--- src/rtl/counter_pkg.sv ---
// Shared display constants: segment bit order, digit patterns and the counter ceiling.
// The downstream scan/multiplex stage imports this package as well.
package counter_pkg;

  localparam int SEG_A = 0;
  localparam int SEG_G = 6;
  localparam int SEG_W = SEG_G - SEG_A + 1;

  localparam logic [SEG_W-1:0] SEG_BLANK = '0;

  // Patterns for 0..9, {g,f,e,d,c,b,a}, active-high
  localparam logic [SEG_W-1:0] SEG_DIGIT [0:9] = '{
    7'h3F, 7'h06, 7'h5B, 7'h4F, 7'h66,
    7'h6D, 7'h7D, 7'h07, 7'h7F, 7'h6F
  };

  localparam int         MAX_COUNT = 19;
  localparam logic [3:0] MAX_ONES  = 4'(MAX_COUNT % 10);
  localparam logic       MAX_TENS  = 1'(MAX_COUNT / 10);

endpackage

--- src/rtl/bcd_counter_0_19_seg7.sv ---
// BCD digit to 7-segment pattern; anything above 9 comes out blank.
module seg7_encode
  import counter_pkg::*;
(
  input  logic [3:0]       digit,
  output logic [SEG_W-1:0] seg
);

  always_comb begin
    seg = SEG_BLANK;
    case (digit)
      4'd0:    seg = SEG_DIGIT[0];
      4'd1:    seg = SEG_DIGIT[1];
      4'd2:    seg = SEG_DIGIT[2];
      4'd3:    seg = SEG_DIGIT[3];
      4'd4:    seg = SEG_DIGIT[4];
      4'd5:    seg = SEG_DIGIT[5];
      4'd6:    seg = SEG_DIGIT[6];
      4'd7:    seg = SEG_DIGIT[7];
      4'd8:    seg = SEG_DIGIT[8];
      4'd9:    seg = SEG_DIGIT[9];
      default: seg = SEG_BLANK;
    endcase
  end

endmodule

--- src/rtl/bcd_counter_0_19.sv ---
// Seconds-style 0..19 BCD counter with push-button run/clear and registered 7-segment outputs.
module bcd_counter_0_19
  import counter_pkg::*;
#(
  parameter int CLK_HZ     = 50_000_000,
  parameter int TICK_HZ    = 1,
  parameter int BLANK_TENS = 1
) (
  input  logic             clk,
  input  logic             rst_n,
  input  logic             run_btn,
  input  logic             clr_btn,
  input  logic             up_dn,
  output logic [SEG_W-1:0] disp0,
  output logic [SEG_W-1:0] disp1,
  output logic [4:0]       count_val,
  output logic             running,
  output logic             wrap_pulse
);

  localparam int DIV = CLK_HZ / TICK_HZ;
  localparam int PW  = (DIV > 2) ? $clog2(DIV) : 1;

  generate
    if (DIV < 2) begin : g_div_check
      $error("bcd_counter_0_19: CLK_HZ/TICK_HZ must be at least 2");
    end
  endgenerate

  logic          run_s1, run_s2, run_q;
  logic          clr_s1, clr_s2, clr_q;
  logic          run_stb, clr_stb;
  logic [PW-1:0] presc;
  logic          tick;
  logic [3:0]    ones, ones_n;
  logic          tens, tens_n;
  logic          wrap_n;
  logic [SEG_W-1:0] seg_ones, seg_tens;

  // Raw button levels: two synchroniser flops, then one more flop for the rising-edge strobe
  always_ff @(posedge clk) begin
    if (!rst_n) begin
      run_s1 <= 1'b0;
      run_s2 <= 1'b0;
      run_q  <= 1'b0;
    end else begin
      run_s1 <= run_btn;
      run_s2 <= run_s1;
      run_q  <= run_s2;
    end
  end

  always_ff @(posedge clk) begin
    if (!rst_n) begin
      clr_s1 <= 1'b0;
      clr_s2 <= 1'b0;
      clr_q  <= 1'b0;
    end else begin
      clr_s1 <= clr_btn;
      clr_s2 <= clr_s1;
      clr_q  <= clr_s2;
    end
  end

  assign run_stb = run_s2 & ~run_q;
  assign clr_stb = clr_s2 & ~clr_q;
  assign tick    = running && (presc == PW'(DIV - 1));

  always_comb begin
    ones_n = ones;
    tens_n = tens;
    wrap_n = 1'b0;
    if (clr_stb) begin
      ones_n = 4'd0;
      tens_n = 1'b0;
    end else if (tick) begin
      if (up_dn) begin
        if (tens == MAX_TENS && ones == MAX_ONES) begin
          ones_n = 4'd0;
          tens_n = 1'b0;
          wrap_n = 1'b1;
        end else if (ones == 4'd9) begin
          ones_n = 4'd0;
          tens_n = 1'b1;
        end else begin
          ones_n = ones + 4'd1;
        end
      end else begin
        if (!tens && ones == 4'd0) begin
          ones_n = MAX_ONES;
          tens_n = MAX_TENS;
          wrap_n = 1'b1;
        end else if (ones == 4'd0) begin
          ones_n = 4'd9;
          tens_n = 1'b0;
        end else begin
          ones_n = ones - 4'd1;
        end
      end
    end
  end

  // A paused prescaler holds its phase so resuming loses no partial period
  always_ff @(posedge clk) begin
    if (!rst_n) begin
      presc      <= '0;
      running    <= 1'b0;
      ones       <= 4'd0;
      tens       <= 1'b0;
      count_val  <= 5'd0;
      wrap_pulse <= 1'b0;
    end else begin
      if (clr_stb || tick) begin
        presc <= '0;
      end else if (running) begin
        presc <= presc + PW'(1);
      end
      running    <= running ^ run_stb;
      ones       <= ones_n;
      tens       <= tens_n;
      count_val  <= tens_n ? (5'd10 + {1'b0, ones_n}) : {1'b0, ones_n};
      wrap_pulse <= wrap_n;
    end
  end

  seg7_encode u_enc_ones (.digit(ones),          .seg(seg_ones));
  seg7_encode u_enc_tens (.digit({3'b000, tens}), .seg(seg_tens));

  // Displays trail count_val by one clock since they encode the already-registered digits
  always_ff @(posedge clk) begin
    if (!rst_n) begin
      disp0 <= SEG_DIGIT[0];
      disp1 <= (BLANK_TENS != 0) ? SEG_BLANK : SEG_DIGIT[0];
    end else begin
      disp0 <= seg_ones;
      disp1 <= ((BLANK_TENS != 0) && !tens) ? SEG_BLANK : seg_tens;
    end
  end

endmodule

--- config.mk ---
export PLATFORM = ihp-sg13g2
export DESIGN_NAME = bcd_counter_0_19
export DESIGN_NICKNAME = d
export VERILOG_FILES = /design/src/rtl/counter_pkg.sv /design/src/rtl/bcd_counter_0_19_seg7.sv /design/src/rtl/bcd_counter_0_19.sv
export SDC_FILE = /design/constraint.sdc
export NUM_CORES = 1
export LEC_CHECK = 0
export CORE_MARGIN = 20
export CORE_UTILIZATION = 55
export DETAILED_ROUTE_END_ITERATION = 10
export DONT_BUFFER_PORTS = 1
export PLACE_DENSITY = 0.73
export SETUP_SLACK_MARGIN = 0.3
export SLEW_MARGIN = 40
export SYNTH_ARGS = -nofsm -noshare
export SYNTH_HDL_FRONTEND = slang
export SYNTH_HIERARCHICAL = 1
export SYNTH_SLANG_ARGS = --single-unit
--- constraint.sdc ---
create_clock -name clk -period 2.5 [get_ports clk]
set_input_delay 0.25 -clock clk [delete_from_list [all_inputs] [get_ports clk]]
set_output_delay 0.25 -clock clk [all_outputs]
set_load 0.01 [all_outputs]
; ---- Yosys cells after proc, flatten, opt, wreduce, memory -nomap -nowiden
; Memory sizes are Yosys's and may differ from the RTL's. A register that Yosys moved wholly into a read port is not among the register bits.
; Cells that the tools add are included.
; Widths: inputs -> output; s select.
[classes]
addsub = 4
bitwise = 7
n_reduce_logical = 12
eq_ne = 2
n_mux = 18
[ops]
columns = op, count
row1 = $mux 4, 8
row2 = $add 26x1->26 const B, 1
row3 = $eq 26x26->1 const B, 1
row4 = $mux 1, 10
row5 = $add 4x4->5 const A, 1
row6 = $add 4x1->4 const B, 1
row7 = $eq 4x4->1 const B, 1
row8 = $logic_not 4->1, 1
row9 = $not 1->1, 4
row10 = $reduce_and 2->1, 2
row11 = $sub 4x1->4 const B, 1
row12 = $logic_and 1x1->1, 3
row13 = $logic_not 1->1, 3
row14 = $reduce_or 3->1, 1
row15 = $and 1x1->1, 2
row16 = $reduce_or 2->1, 1
row17 = $logic_or 1x1->1, 1
row18 = $xor 1x1->1, 1
[word_totals]
output_inout_bits = 21
in_bits = 5
reg_bits = 44
rom_bits = 224
mem_count = 2
[memory_table]
columns = memory, depth, word_bits, rd, rd_clocked_by_memory_dff, write_ports, line_no
row1 = (name not given), 16, 7, 1, 1, 0, bcd_counter_0_19_seg7.sv:11  ; case (digit)
row2 = (name not given), 16, 7, 1, 1, 0, bcd_counter_0_19_seg7.sv:11

; ---- Logic depth before layout (Yosys ltp)
; Gate-level depths: netlist (run 1).
[depth]
ltp_word = 8
ltp_mapped = 9

; ---- Modules after synthesis
; Netlist (run 1), hierarchy kept.
[modules_own_cells]
columns = mod, n_inst, cells_each, area_each_um2
row1 = bcd_counter_0_19, 1, 251, 4773.6
row2 = seg7_encode at u_enc_tens, 1, 24, 252.2
row3 = seg7_encode at u_enc_ones, 1, 23, 208.6

; ---- Worst setup path after synthesis (run 1)
; OpenSTA, ideal clock, no wires.
[synth_path]
path_type = flip-flop to flip-flop
startpoint = register running
endpoint = register presc[23]
n_path_buf = 2
period_less_slack_ns = 1.504
setup_slack_ns = 0.996
setup_ns = 0.120
t_required_ns = 2.380
t_arrival_ns = 1.384
stages_incl_launch_ff = 10
cell_sequence = dfrbpq_1 > nand4_1 > nor4_2 > and3_1 > buf_8 > and3_1 > buf_8 > nand4_1 > xor2_1 > nor2_2
[synth_between]
elab_chain_len = 3
[synth_lines]
columns = element, line_no
row1 = "start, declared", bcd_counter_0_19.sv:17  ; output logic running,
row2 = "start signal, assigned", bcd_counter_0_19.sv:118  ; running <= running ^ run_stb;
row3 = $logic_and 1x1->1, bcd_counter_0_19.sv:67  ; assign tick = running && (presc == PW'(DIV - 1));
row4 = $logic_or 1x1->1, bcd_counter_0_19.sv:113  ; if (clr_stb || tick) begin
row5 = $reduce_or 2->1 (no line), -
row6 = "end signal, assigned", bcd_counter_0_19.sv:116  ; presc <= presc + PW'(1);
row7 = "end, declared", bcd_counter_0_19.sv:33  ; logic [PW-1:0] presc;
; Parallel ways exist; a longest one is shown, timed or not.
; A chain may end at the register's enable or synchronous reset.

; ---- Worst setup path after layout (run 1)
; Same ends and word-level chain as after synthesis.

==> impl_results.md, run 1 <==
* Endpoints failing setup at 0
* Initial antenna violation count at 0
* Switch share at 14.38%
* Die Area at between 0.015 and 0.02 mm²
* Leading area contributor after synthesis: dfrbpq_1
* Leakage at 210.1 nW
* Routed Antenna Nets at 0
* DP Wirelength at 5337 µm
* CTS sink count at 57
* Clk root buf: buf_4
* WL final at roughly 7400 µm
* Initial Util at between 50% and 60%
* Share of layout cells above drive strength 1 at 6.965%
* Synth cell count leaders: dfrbpq_1 (57), nor2_1 (39), and2_1 (23)
* Post-Syn Area at 0.005235 mm²
* Yosys warns at 5
* Crit path DAT at 1.91 ns
* Mapped Cells at 298
* Internal Power at 1.733 mW
* N_diodes at 0
* Skew-Pair Late Insertion Delay at approximately 0.32 ns
* Failing checks: max-fanout violations
* Area Growth Syn to Fin at 19.41%
* Vias/cell at between 5 and 6
* # IOs at 26
* Unrepaired setup endpoints after global routing: false
* Reg power frac at 60.7%
* Crit Path Category: register to register
* Number of global-route vias before repair at 2049
* Layout Skew at 0.002057 ns
* Combinational Power Share at under 10%
* Fmax at about 0.6 GHz
* Max-fanout violation count at 1
* Max Transition Viols Final at 0
* Clk network pwr share at a little under two fifths
* Largest net degree at the start of global routing at 17
* Switching Power at between 200 and 300 µW
* Worst path required time at 2.71 ns
* Max_cap viols at 0
* Placed cell area at 0.005723 mm²
* Setup Fix Bufs, Post-CTS at 0
* Vert. Die Dim at 137.6 µm
* Via count at 2091
* Synth area leaders: dfrbpq_1 (53%), nor2_1 (5.4%), xor2_1 (5.0%), and2_1 (4.0%), xnor2_1 (3.3%)
* Placeable Area at approximately 0.009 mm²
* FF+latch count, synth at 57
* Tap cells at 0
* Number of remaining DRC errors at 0
* Setup_tns at 0 ns
* Crit Path Max Fanout at 7
* First drt pass iteration count at 4
* Result of the run: finished with violations
* Hold WC Path Type: input pin to register
* Slew Limit Headroom at between 90% and 100%
* Post-Layout Cell Count at ~400
* Initial detailed-routing violation count at 80
* Slew of the pin with the lowest slew margin at 0.2316 ns
* Post-route cell area at 0.006251 mm²
* CTS Buf Count at 17
* GPL Wtd Cong at 0.4810
* Final period util at 68.29%
* Crit start category: register
* Core Util, Final at 68.22%
* WL per Instance at ~18 µm
* Crit. End Element: register
* Count of buffers from port buffering at 0
* Number of hold violations in the final report at 0
* Die X at 137.6 µm
* H-tree levels at 4
* Gr usage total at 5.678%
* Std-Cell Rows at 25
* Worst vdd ir at 0.002445 V
* Post-synthesis sequential area ratio at a little over half
* Most common cell in the synthesized netlist: dfrbpq_1
* DP Cell Count at 372
* Clock transition at path regs at roughly 0.030 ns
* Post-synth cell types at 35
* First-pass GRT wire length at 12020 µm
* R2R setup slack at 0.79 ns
* Max clock buf depth at 2
* GRT Residual Overflow at 0
* Post-synth top area share at 53.35%
* Most used DFF post-synth: dfrbpq_1
* CTS tree: done
* PD cells at approximately 320 mW/mm²
* Crit path time final at 1.707 ns
* Nets at 402
* Mean Syn Cell Area at 17.57 µm²
-- metrics by stage --
step | setup slack (ns) | hold WS [ns] | total power [mW]
2_1_floorplan | 0.9962 | 0.2490 | 1.276
3_3_place_gp | 0.8703 | 0.2533 | 1.276
3_5_place_dp | 0.8228 | 0.2539 | 1.277
4_1_cts | 0.7970 | 0.001224 | 2.042
5_1_grt | 0.6508 | 0.1041 | 2.087
6_report | 0.7927 | 0.1205 | 2.024
-- power groups by stage --
| stage | clock, mW | combinational, mW | sequential (mW) |
|---|---|---|---|
| after floorplan | 0 | 0.0356 | 1.24 |
| after global routing | 0.806 | 0.0523 | 1.23 |
| final | 0.748 | 0.0463 | 1.23 |
| after global placement | 0 | 0.0356 | 1.24 |
| after detailed placement | 0 | 0.0360 | 1.24 |
| after CTS | 0.770 | 0.0422 | 1.23 |
-- worst max-delay path, stage by stage (launching register included) --
cell	delay, ns
dfrbpq_1	0.28
nand4_1	0.24
nor4_2	0.24
and3_1	0.26
and3_1	0.24
nand4_1	0.16
xor2_1	0.13
nor2_2	0.05
-- cells in the final DEF, fill, tap and decap left out, drive strengths merged --
cell / synthesis / routed
nor2b: 9 / 9
a21o: 2 / 2
nand3b: 1 / 1
dfrbpq: 57 / 57
xnor2: 12 / 12
nand4: 11 / 11
nand3: 11 / 11
mux2: 2 / 2
a221oi: 4 / 4
and4: 6 / 6
and3: 7 / 7
inv: 7 / 14
nand2: 16 / 16
or2: 5 / 5
xor2: 18 / 18
o21ai: 15 / 15
buf: 13 / 29
nand2b: 17 / 17
nor2: 40 / 40
nor3: 6 / 6
a22oi: 3 / 3
tiehi: 1 / 57
nor4: 3 / 3
tielo: 1 / 20
and2: 23 / 23
a21oi: 8 / 8
dlygate4sd3: 0 / 6
-- state kept, by name (all words and copies together) (netlist names) --
name        flops
wrap_pulse      1
clr_s2          1
clr_s1          1
disp0           7
ones            3
run_q           1
running         1
run_s2          1
disp1           7
presc          26
clr_q           1
count_val       5
run_s1          1
tens            1
-- cells by family (layout without fill, tap and decap cells) --
logic type                count (synthesis)  in the layout  share of synthesized area, %
buffers and inverters                    20             49                         3.466
AOI/OAI and AO/OA                        32             32                         6.306
and+or+nand+nor                         155            155                         27.59
DFF                                      57             57                         53.35
other                                     2             77                        0.2773
xor gates and xnor gates                 30             30                         8.319
muxes                                     2              2                        0.6933
-- layout make-up --
type | count | area, µm²
multi-input cells | 219 | 2246
tie cells | 77 | 558.8
clock inverters | 7 | 38.10
clock buffers | 17 | 391.9
flip-flops and latches | 57 | 2792
repair buffers | 18 | 185.1
inverters | 7 | 38.10
fillers | 457 | 2912
-- layer usage --
metal | track usage [%] | vias up | share of wire, % | wire length [µm]
Metal1 | - | 1172 | - | -
Metal2 | 15.35 | 901 | 58 | 4287
Metal3 | 8.271 | 18 | 41 | 3031
Metal4 | 0 | 0 | 1.1 | 83
Metal5 | 0 | - | 0 | 0
-- final timing paths --
check / startpoint / to / cells after the start
min: rst_n / ones[2] / 2
max reg2reg: running / presc[23] / 7
min reg2reg: clr_s1 / clr_s2 / 1
max: running / presc[23] / 7
-- repair_timing --
item	CTS	global route
hold endpoints to repair	8	6
resized for setup	0	0
hold buffers	5	1
Note: power is estimated with default switching activity, not from simulation.
==> inputs of run 2 (changes only) <==
ABC_AREA = 1   (was unset)
PLACE_DENSITY = 0.76   (was 0.73)
clock period = 1.55 ns   (was 2.5 ns; I/O delays follow)
==> run 2 against run 1 <==
- the flow still finishes with violations (max-fanout violations)
- wire length is 18% higher
- setup slack worse by 0.55 ns
- die area up 1.3%
- critical endpoint is now count_val[2]
==> impl_results.md, run 2 <==
* Result of the run: finished with violations
* Failing checks: max-fanout violations
* Vert. Die Dim at 138.5 µm (+0.65%)
* Filler instances at 437 (-4.4%)
* Nets at 502 (+25%)
* Final period util at 84.57% (+16 points)
* Crit path DAT at 1.53 ns (-0.38 ns)
* First drt pass iteration count at 4 (unchanged)
* Area Growth Syn to Fin at 28.32%
* Placeable Area at 0.009253 mm² (+0.99%)
* FF+latch count, synth at 57 (unchanged)
* Most used DFF post-synth: dfrbpq_1
* Crit path largest cell delay at 0.19 ns (-0.09 ns)
* GPL Wtd Cong at 0.4761 (-1.0%)
* Number of global-route vias before repair at 2384 (+16%)
* Yosys warns at 5 (unchanged)
* Placed cell area at 0.005813 mm² (+1.6%)
* Slew Limit Headroom at 91.63% (+0.87 points)
* Largest net degree at the start of global routing at 17 (unchanged)
* WL final at 8721 µm (+18%)
* Post-synth top area share at 52.38% (-0.96 points)
* Post-synth cell types at 28 (-20%)
* Max Transition Viols Final at 0 (unchanged)
* Number of flip-flops in the largest register at 26 (unchanged)
* Cell mode on critical path: nand2_2
* First-pass GRT wire length at 13900 µm (+16%)
* Crit Path Category: register to register
* Std-Cell Rows at 25 (unchanged)
* Number of remaining DRC errors at 0 (unchanged)
* Post-Place Setup Slack at 0.1142 ns (-0.7087 ns)
* Layout Skew at 0.009036 ns (+0.006979 ns)
* Via count at 2504 (+20%)
* H-tree levels at 4 (unchanged)
* Leading area contributor after synthesis: dfrbpq_1
* CTS sink count at 57 (unchanged)
* CTS tree: done
* Clk root buf: buf_4
* Endpoints failing setup at 0 (unchanged)
* Worst path required time at 1.76 ns (-0.95 ns)
* Post-Layout Cell Count at 502 (+25%)
* Top Registers: presc (26), disp0 (7), disp1 (7)
* Reg area at 0.002820 mm² (+0.97%)
* Area taken by multi-input logic gates at 0.002223 mm² (-1.1%)
* Post-route cell area at 0.006840 mm² (+9.4%)
* N_diodes at 0 (unchanged)
* Crit start category: register
* Setup_tns at 0 ns (unchanged)
* Tap cells at 0 (unchanged)
* CTS Buf Count at 17 (unchanged)
* Core Util, Final at 73.92% (+5.7 points)
* Crit Path Max Fanout at 5 (-2)
* Vias/cell at 4.988 (-4.1%)
* Number of hold violations in the final report at 0 (unchanged)
* Crit. End Element: register
* Hold WC Path Type: input pin to register
* Clock transition at path regs at 0.03 ns (about the same)
* Synth cell count leaders: nand2_1 (64), dfrbpq_1 (57), nor2_1 (51)
* Mapped Cells at 366 (+23%)
* Crit path time final at 1.311 ns (-0.3965 ns)
* DP Cell Count at 435 (+17%)
* # IOs at 26 (unchanged)
* Crit path buf inv count at 1 (+1)
* Share of layout cells above drive strength 1 at 20.12% (+13 points)
* Routed Antenna Nets at 0 (unchanged)
* Post-synthesis sequential area ratio at 52.38% (-0.96 points)
* Commonest non-fill, non-tap cell in the layout: nand2_1
* Die Area at 0.01917 mm² (+1.3%)
* GRT Residual Overflow at 0 (unchanged)
* Skew-Pair Late Insertion Delay at 0.34 ns (+0.02 ns)
* Worst vdd ir at 0.005079 V (+110%)
* Gr usage total at 6.433% (+0.75 points)
* Largest Register: presc
* Tot Pwr at 3.293 mW (+63%)
* Max-fanout violation count at 1 (unchanged)
* Max clock buf depth at 2 (unchanged)
* Hold_ws at 0.001361 ns (-0.1192 ns)
* Unrepaired setup endpoints after global routing: true
* Slowest CP cell: dfrbpq_2
* Post-Syn Area at 0.005331 mm² (+1.8%)
* Most frequent cells in the layout: nand2_1 (58), tiehi (57), inv_1 (44)
* Fmax at 0.7629 GHz (+30%)
* Delay-heaviest family, CP: simple AND/OR/NAND/NOR gates
* Max_cap viols at 0 (unchanged)
* Leakage at 188.2 nW (-10%)
* Most common cell in the synthesized netlist: nand2_1
* PD cells at 481.4 mW/mm² (+49%)
* Slew of the pin with the lowest slew margin at 0.2098 ns (-0.02177 ns)
* Synth area leaders: dfrbpq_1 (52%), nand2_1 (8.7%), nor2_1 (6.9%), inv_1 (4.6%), nor3_1 (4.1%)
* Mean Syn Cell Area at 14.56 µm² (-17%)
* Critical-path cell list: nand2_2, nor2b_2, nand2_2, buf_2, nor2_2, nand2_2, nand2_1, nand2_1, nor2_2, nand2_2, nor3_2, nor2_2
* Initial detailed-routing violation count at 126 (+57%)
* Initial antenna violation count at 0 (unchanged)
* WL per Instance at 17.37 µm (-5.7%)
* Setup slack after layout at 0.2392 ns (-0.5535 ns)
* Die X at 138.5 µm (+0.65%)
* Count of buffers from port buffering at 0 (unchanged)
* Initial Util at 57.61% (+0.48 points)
* DP Wirelength at 5876 µm (+10%)
run 2: cell count changes after synthesis, moves of 10 or more:
cell | previous run | this run
inv_1 | 7 | 45
nor2b_1 | 8 | 18
nor3_1 | 4 | 24
xor2_1 | 18 | 0
a21oi_1 | 7 | 18
nand2_1 | 16 | 64
and2_1 | 23 | 4
nor2_1 | 39 | 51
nand2_2 | 0 | 11
run 2: cell type report:
type                            instances  area share (%)
Clock inverter                          7          0.5570
Timing Repair Buffer                   50           7.719
Clock buffer                           17           5.729
Sequential cell                        57           41.22
Multi-Input combinational cell        247           32.49
Inverter                               54           4.854
Tie cell                               70           7.427
run 2: timing repair:
action	CTS	global route
hold buffers	15	0
pin swaps	9	15
resized for setup	25	27
setup buffers	11	17
endpoints found under the hold margin	18	0
setup endpoints to repair	30	28
run 2: where the power goes:
part	total (mW)	internal (mW)	switching (mW)
Combinational	0.0922	0.0364	0.0558
Clock	1.22	0.790	0.428
Sequential	1.98	1.98	0.00274
Total	3.29	2.81	0.487
run 2: cell families after synthesis:
| logic type | Yosys count | share of synthesized area [%] |
|---|---|---|
| DFF | 57 | 52.38 |
| and+or+nand+nor | 211 | 33.53 |
| xor gates and xnor gates | 4 | 1.089 |
| other | 2 | 0.2723 |
| AOI/OAI and AO/OA | 32 | 5.616 |
| buffers and inverters | 60 | 7.114 |
run 2: final timing paths:
path	start	endpoint	slack [ns]	cells after the start
min reg2reg	presc[25]	presc[25]	0.28	1
max reg2reg	presc[0]	count_val[2]	0.24	12
max	presc[0]	count_val[2]	0.24	12
min	rst_n	disp1[0]	0.001	2
run 2: metal layers:
| layer | vias up | track usage [%] | wire, µm |
|---|---|---|---|
| Metal1 | 1384 | - | - |
| Metal2 | 1071 | 18.24 | 5280 |
| Metal3 | 49 | 8.716 | 3239 |
| Metal4 | 0 | 0 | 201 |
| Metal5 | - | 0 | 0 |
==> inputs of run 3 (changes only) <==
PLACE_DENSITY = 0.73   (was 0.76)
clock period = 1.3 ns   (was 1.55 ns; I/O delays follow)
==> run 3 against run 2 <==
- the flow finishes with violations (max-fanout violations, negative setup slack)
- global-route usage rose by 0.29 points
- clock skew fell by 0.0031 ns
- non-clock buffer count rose by 36
- critical path depth fell by 1
- first-iteration DRC count rose by 89%
- final area rose by 9.9%
- via count rose by 12%
- worst hold slack improved by 0.13 ns
- wire length rose by 19%
- flip-flop and latch count did not move
- sequential share of layout area fell by 3.6 points
- critical endpoint is now count_val[3]
- highest routed layer unchanged
==> impl_results.md, run 3 (synthesis gave the netlist of run 2 again) <==
* Result of the run: finished with violations
* Failing checks: max-fanout violations, negative setup slack
* Hold WC Path Type: input pin to register
* Gr usage total at 6.720% (+0.29 points)
* Crit. End Element: register
* Post-Place Setup Slack at -0.04531 ns (-0.1595 ns)
* Std-Cell Rows at 25 (unchanged)
* Commonest non-fill, non-tap cell in the layout: buf_1
* Max-fanout violation count at 2 (+1)
* Count of buffers from port buffering at 0 (unchanged)
* Slew of the pin with the lowest slew margin at 0.2267 ns (+0.01688 ns)
* Die X at 138.5 µm (unchanged)
* Number of flip-flops in the largest register at 26 (unchanged)
* Post-route cell area at 0.007521 mm² (+9.9%)
* Crit Path Category: register to register
* Endpoints failing setup at 6 (+6)
* Tap cells at 0 (unchanged)
* Routed Antenna Nets at 0 (unchanged)
* H-tree levels at 4 (unchanged)
* Crit path DAT at 1.55 ns (+0.02 ns)
* Largest Register: presc
* First-pass GRT wire length at 14720 µm (+6.0%)
* Vert. Die Dim at 138.5 µm (unchanged)
* PD cells at 538.6 mW/mm² (+12%)
* Max_cap viols at 0 (unchanged)
* Tot Pwr at 4.050 mW (+23%)
* Number of remaining DRC errors at 0 (unchanged)
* Clock transition at path regs at 0.03 ns (about the same)
* Worst path required time at 1.51 ns (-0.25 ns)
* Worst vdd ir at 0.007522 V (+48%)
* Clk root buf: buf_4
* Area Growth Syn to Fin at 41.08%
* Crit path largest cell delay at 0.19 ns (about the same)
* Leakage at 162.2 nW (-14%)
* Top Registers: presc (26), disp0 (7), disp1 (7)
* Layout Skew at 0.005929 ns (-0.003106 ns)
* CTS sink count at 57 (unchanged)
* Initial Util at 57.61% (unchanged)
* Share of layout cells above drive strength 1 at 30.95% (+11 points)
* Critical-path cell list: nand2_2, nor2b_2, nand2_2, nor2_2, nand2_2, nor2_2, xnor2_1, nor2_2, nand2_2, nand2_1, nor2b_1
* Cell mode on critical path: nand2_2
* GPL Wtd Cong at 0.4790 (+0.61%)
* Initial detailed-routing violation count at 238 (+89%)
* Largest net degree at the start of global routing at 17 (unchanged)
* Crit start category: register
* Unrepaired setup endpoints after global routing: true
* Vias/cell at 5.123 (+2.7%)
* Delay-heaviest family, CP: simple AND/OR/NAND/NOR gates
* Initial antenna violation count at 0 (unchanged)
* Final period util at 103.7% (+19 points)
* CTS tree: done
* First drt pass iteration count at 4 (unchanged)
* Placed cell area at 0.005942 mm² (+2.2%)
* GRT Residual Overflow at 0 (unchanged)
* Max Transition Viols Final at 0 (unchanged)
* WL per Instance at 18.94 µm (+9.0%)
* DP Wirelength at 6101 µm (+3.8%)
* Placeable Area at 0.009253 mm² (unchanged)
* Setup_tns at -0.1095 ns (-0.1095 ns)
* CTS Buf Count at 17 (unchanged)
* Slowest CP cell: dfrbpq_2
* Slew Limit Headroom at 90.96% (-0.67 points)
* N_diodes at 0 (unchanged)
* # IOs at 26 (unchanged)
* Fmax at 0.7415 GHz (-2.8%)
* Crit path time final at 1.349 ns (+0.03784 ns)
* Skew-Pair Late Insertion Delay at 0.32 ns (-0.02 ns)
* Setup slack after layout at -0.04862 ns (-0.2878 ns)
* Most frequent cells in the layout: buf_1 (62), tiehi (57), nand2_1 (44)
* Nets at 538 (+7.2%)
* Number of global-route vias before repair at 2609 (+9.4%)
* Crit Path Max Fanout at 5 (unchanged)
* WL final at 10340 µm (+19%)
* Via count at 2797 (+12%)
* Die Area at 0.01917 mm² (unchanged)
* Crit path buf inv count at 0 (-1)
* Max clock buf depth at 2 (unchanged)
* Number of hold violations in the final report at 0 (unchanged)
run 3: cell count changes in the layout (fill, tap and decap cells not counted), sizes merged:
cell / before / now
buf: 52 / 100
dlygate4sd3: 15 / 11
run 3: where the power goes:
part           total (mW)  internal [mW]  switching (mW)
Sequential           2.36           2.36         0.00301
Clock                1.54           1.01           0.536
Combinational       0.142         0.0608          0.0809
Total                4.05           3.43           0.620
run 3: repair_timing:
| action | CTS | global route |
|---|---|---|
| setup buffers | 31 | 24 |
| endpoints found under the hold margin | 24 | 9 |
| setup endpoints to repair | 36 | 40 |
| gates cloned | 0 | 0 |
| hold buffers | 10 | 1 |
| gates resized for setup | 69 | 52 |
| pin swaps | 32 | 21 |
run 3: worst reg2reg max path: stages (launching register included):
cell      delay, ns
dfrbpq_2       0.19
nand2_2        0.06
nor2b_2        0.08
nand2_2        0.09
nor2_2         0.10
nand2_2        0.13
nor2_2         0.12
xnor2_1        0.15
nor2_2         0.13
nand2_2        0.06
nand2_1        0.04
nor2b_1        0.08
run 3: final timing paths:
kind / startpoint / depth (start not counted) / to / slack (ns)
hold reg to reg: presc[25] / 1 / presc[25] / 0.29
setup reg to reg: presc[0] / 11 / count_val[3] / -0.05
setup / recovery: presc[0] / 11 / count_val[3] / -0.05
hold / removal: up_dn / 5 / ones[3] / 0.13
run 3: metal layers:
layer   global-route usage, %  routed length (µm)  vias up
Metal5                      0                   0        -
Metal2                  19.01                5962     1228
Metal1                      -                   -     1468
Metal4                      0                 630        0
Metal3                  9.136                3747      101
run 3: final cells by class:
type | count | area [µm²]
Clock buffer | 25 | 450.0
Clock inverter | 7 | 38.10
Fill cell | 352 | 1733
Inverter | 54 | 355.6
Multi-Input combinational cell | 247 | 2451
Sequential cell | 57 | 2827
Tie cell | 70 | 508.0
Timing Repair Buffer | 86 | 890.9
run 3: stage by stage:
step	hold WS (ns)	util, %	instances
final	0.1284	81.27	546
after global routing	0.1205	81.27	546
after CTS	-0.1289	76.67	521
after detailed placement	0.2140	64.22	448
after global placement	0.2125	64.22	448
after floorplan	0.2131	-	434
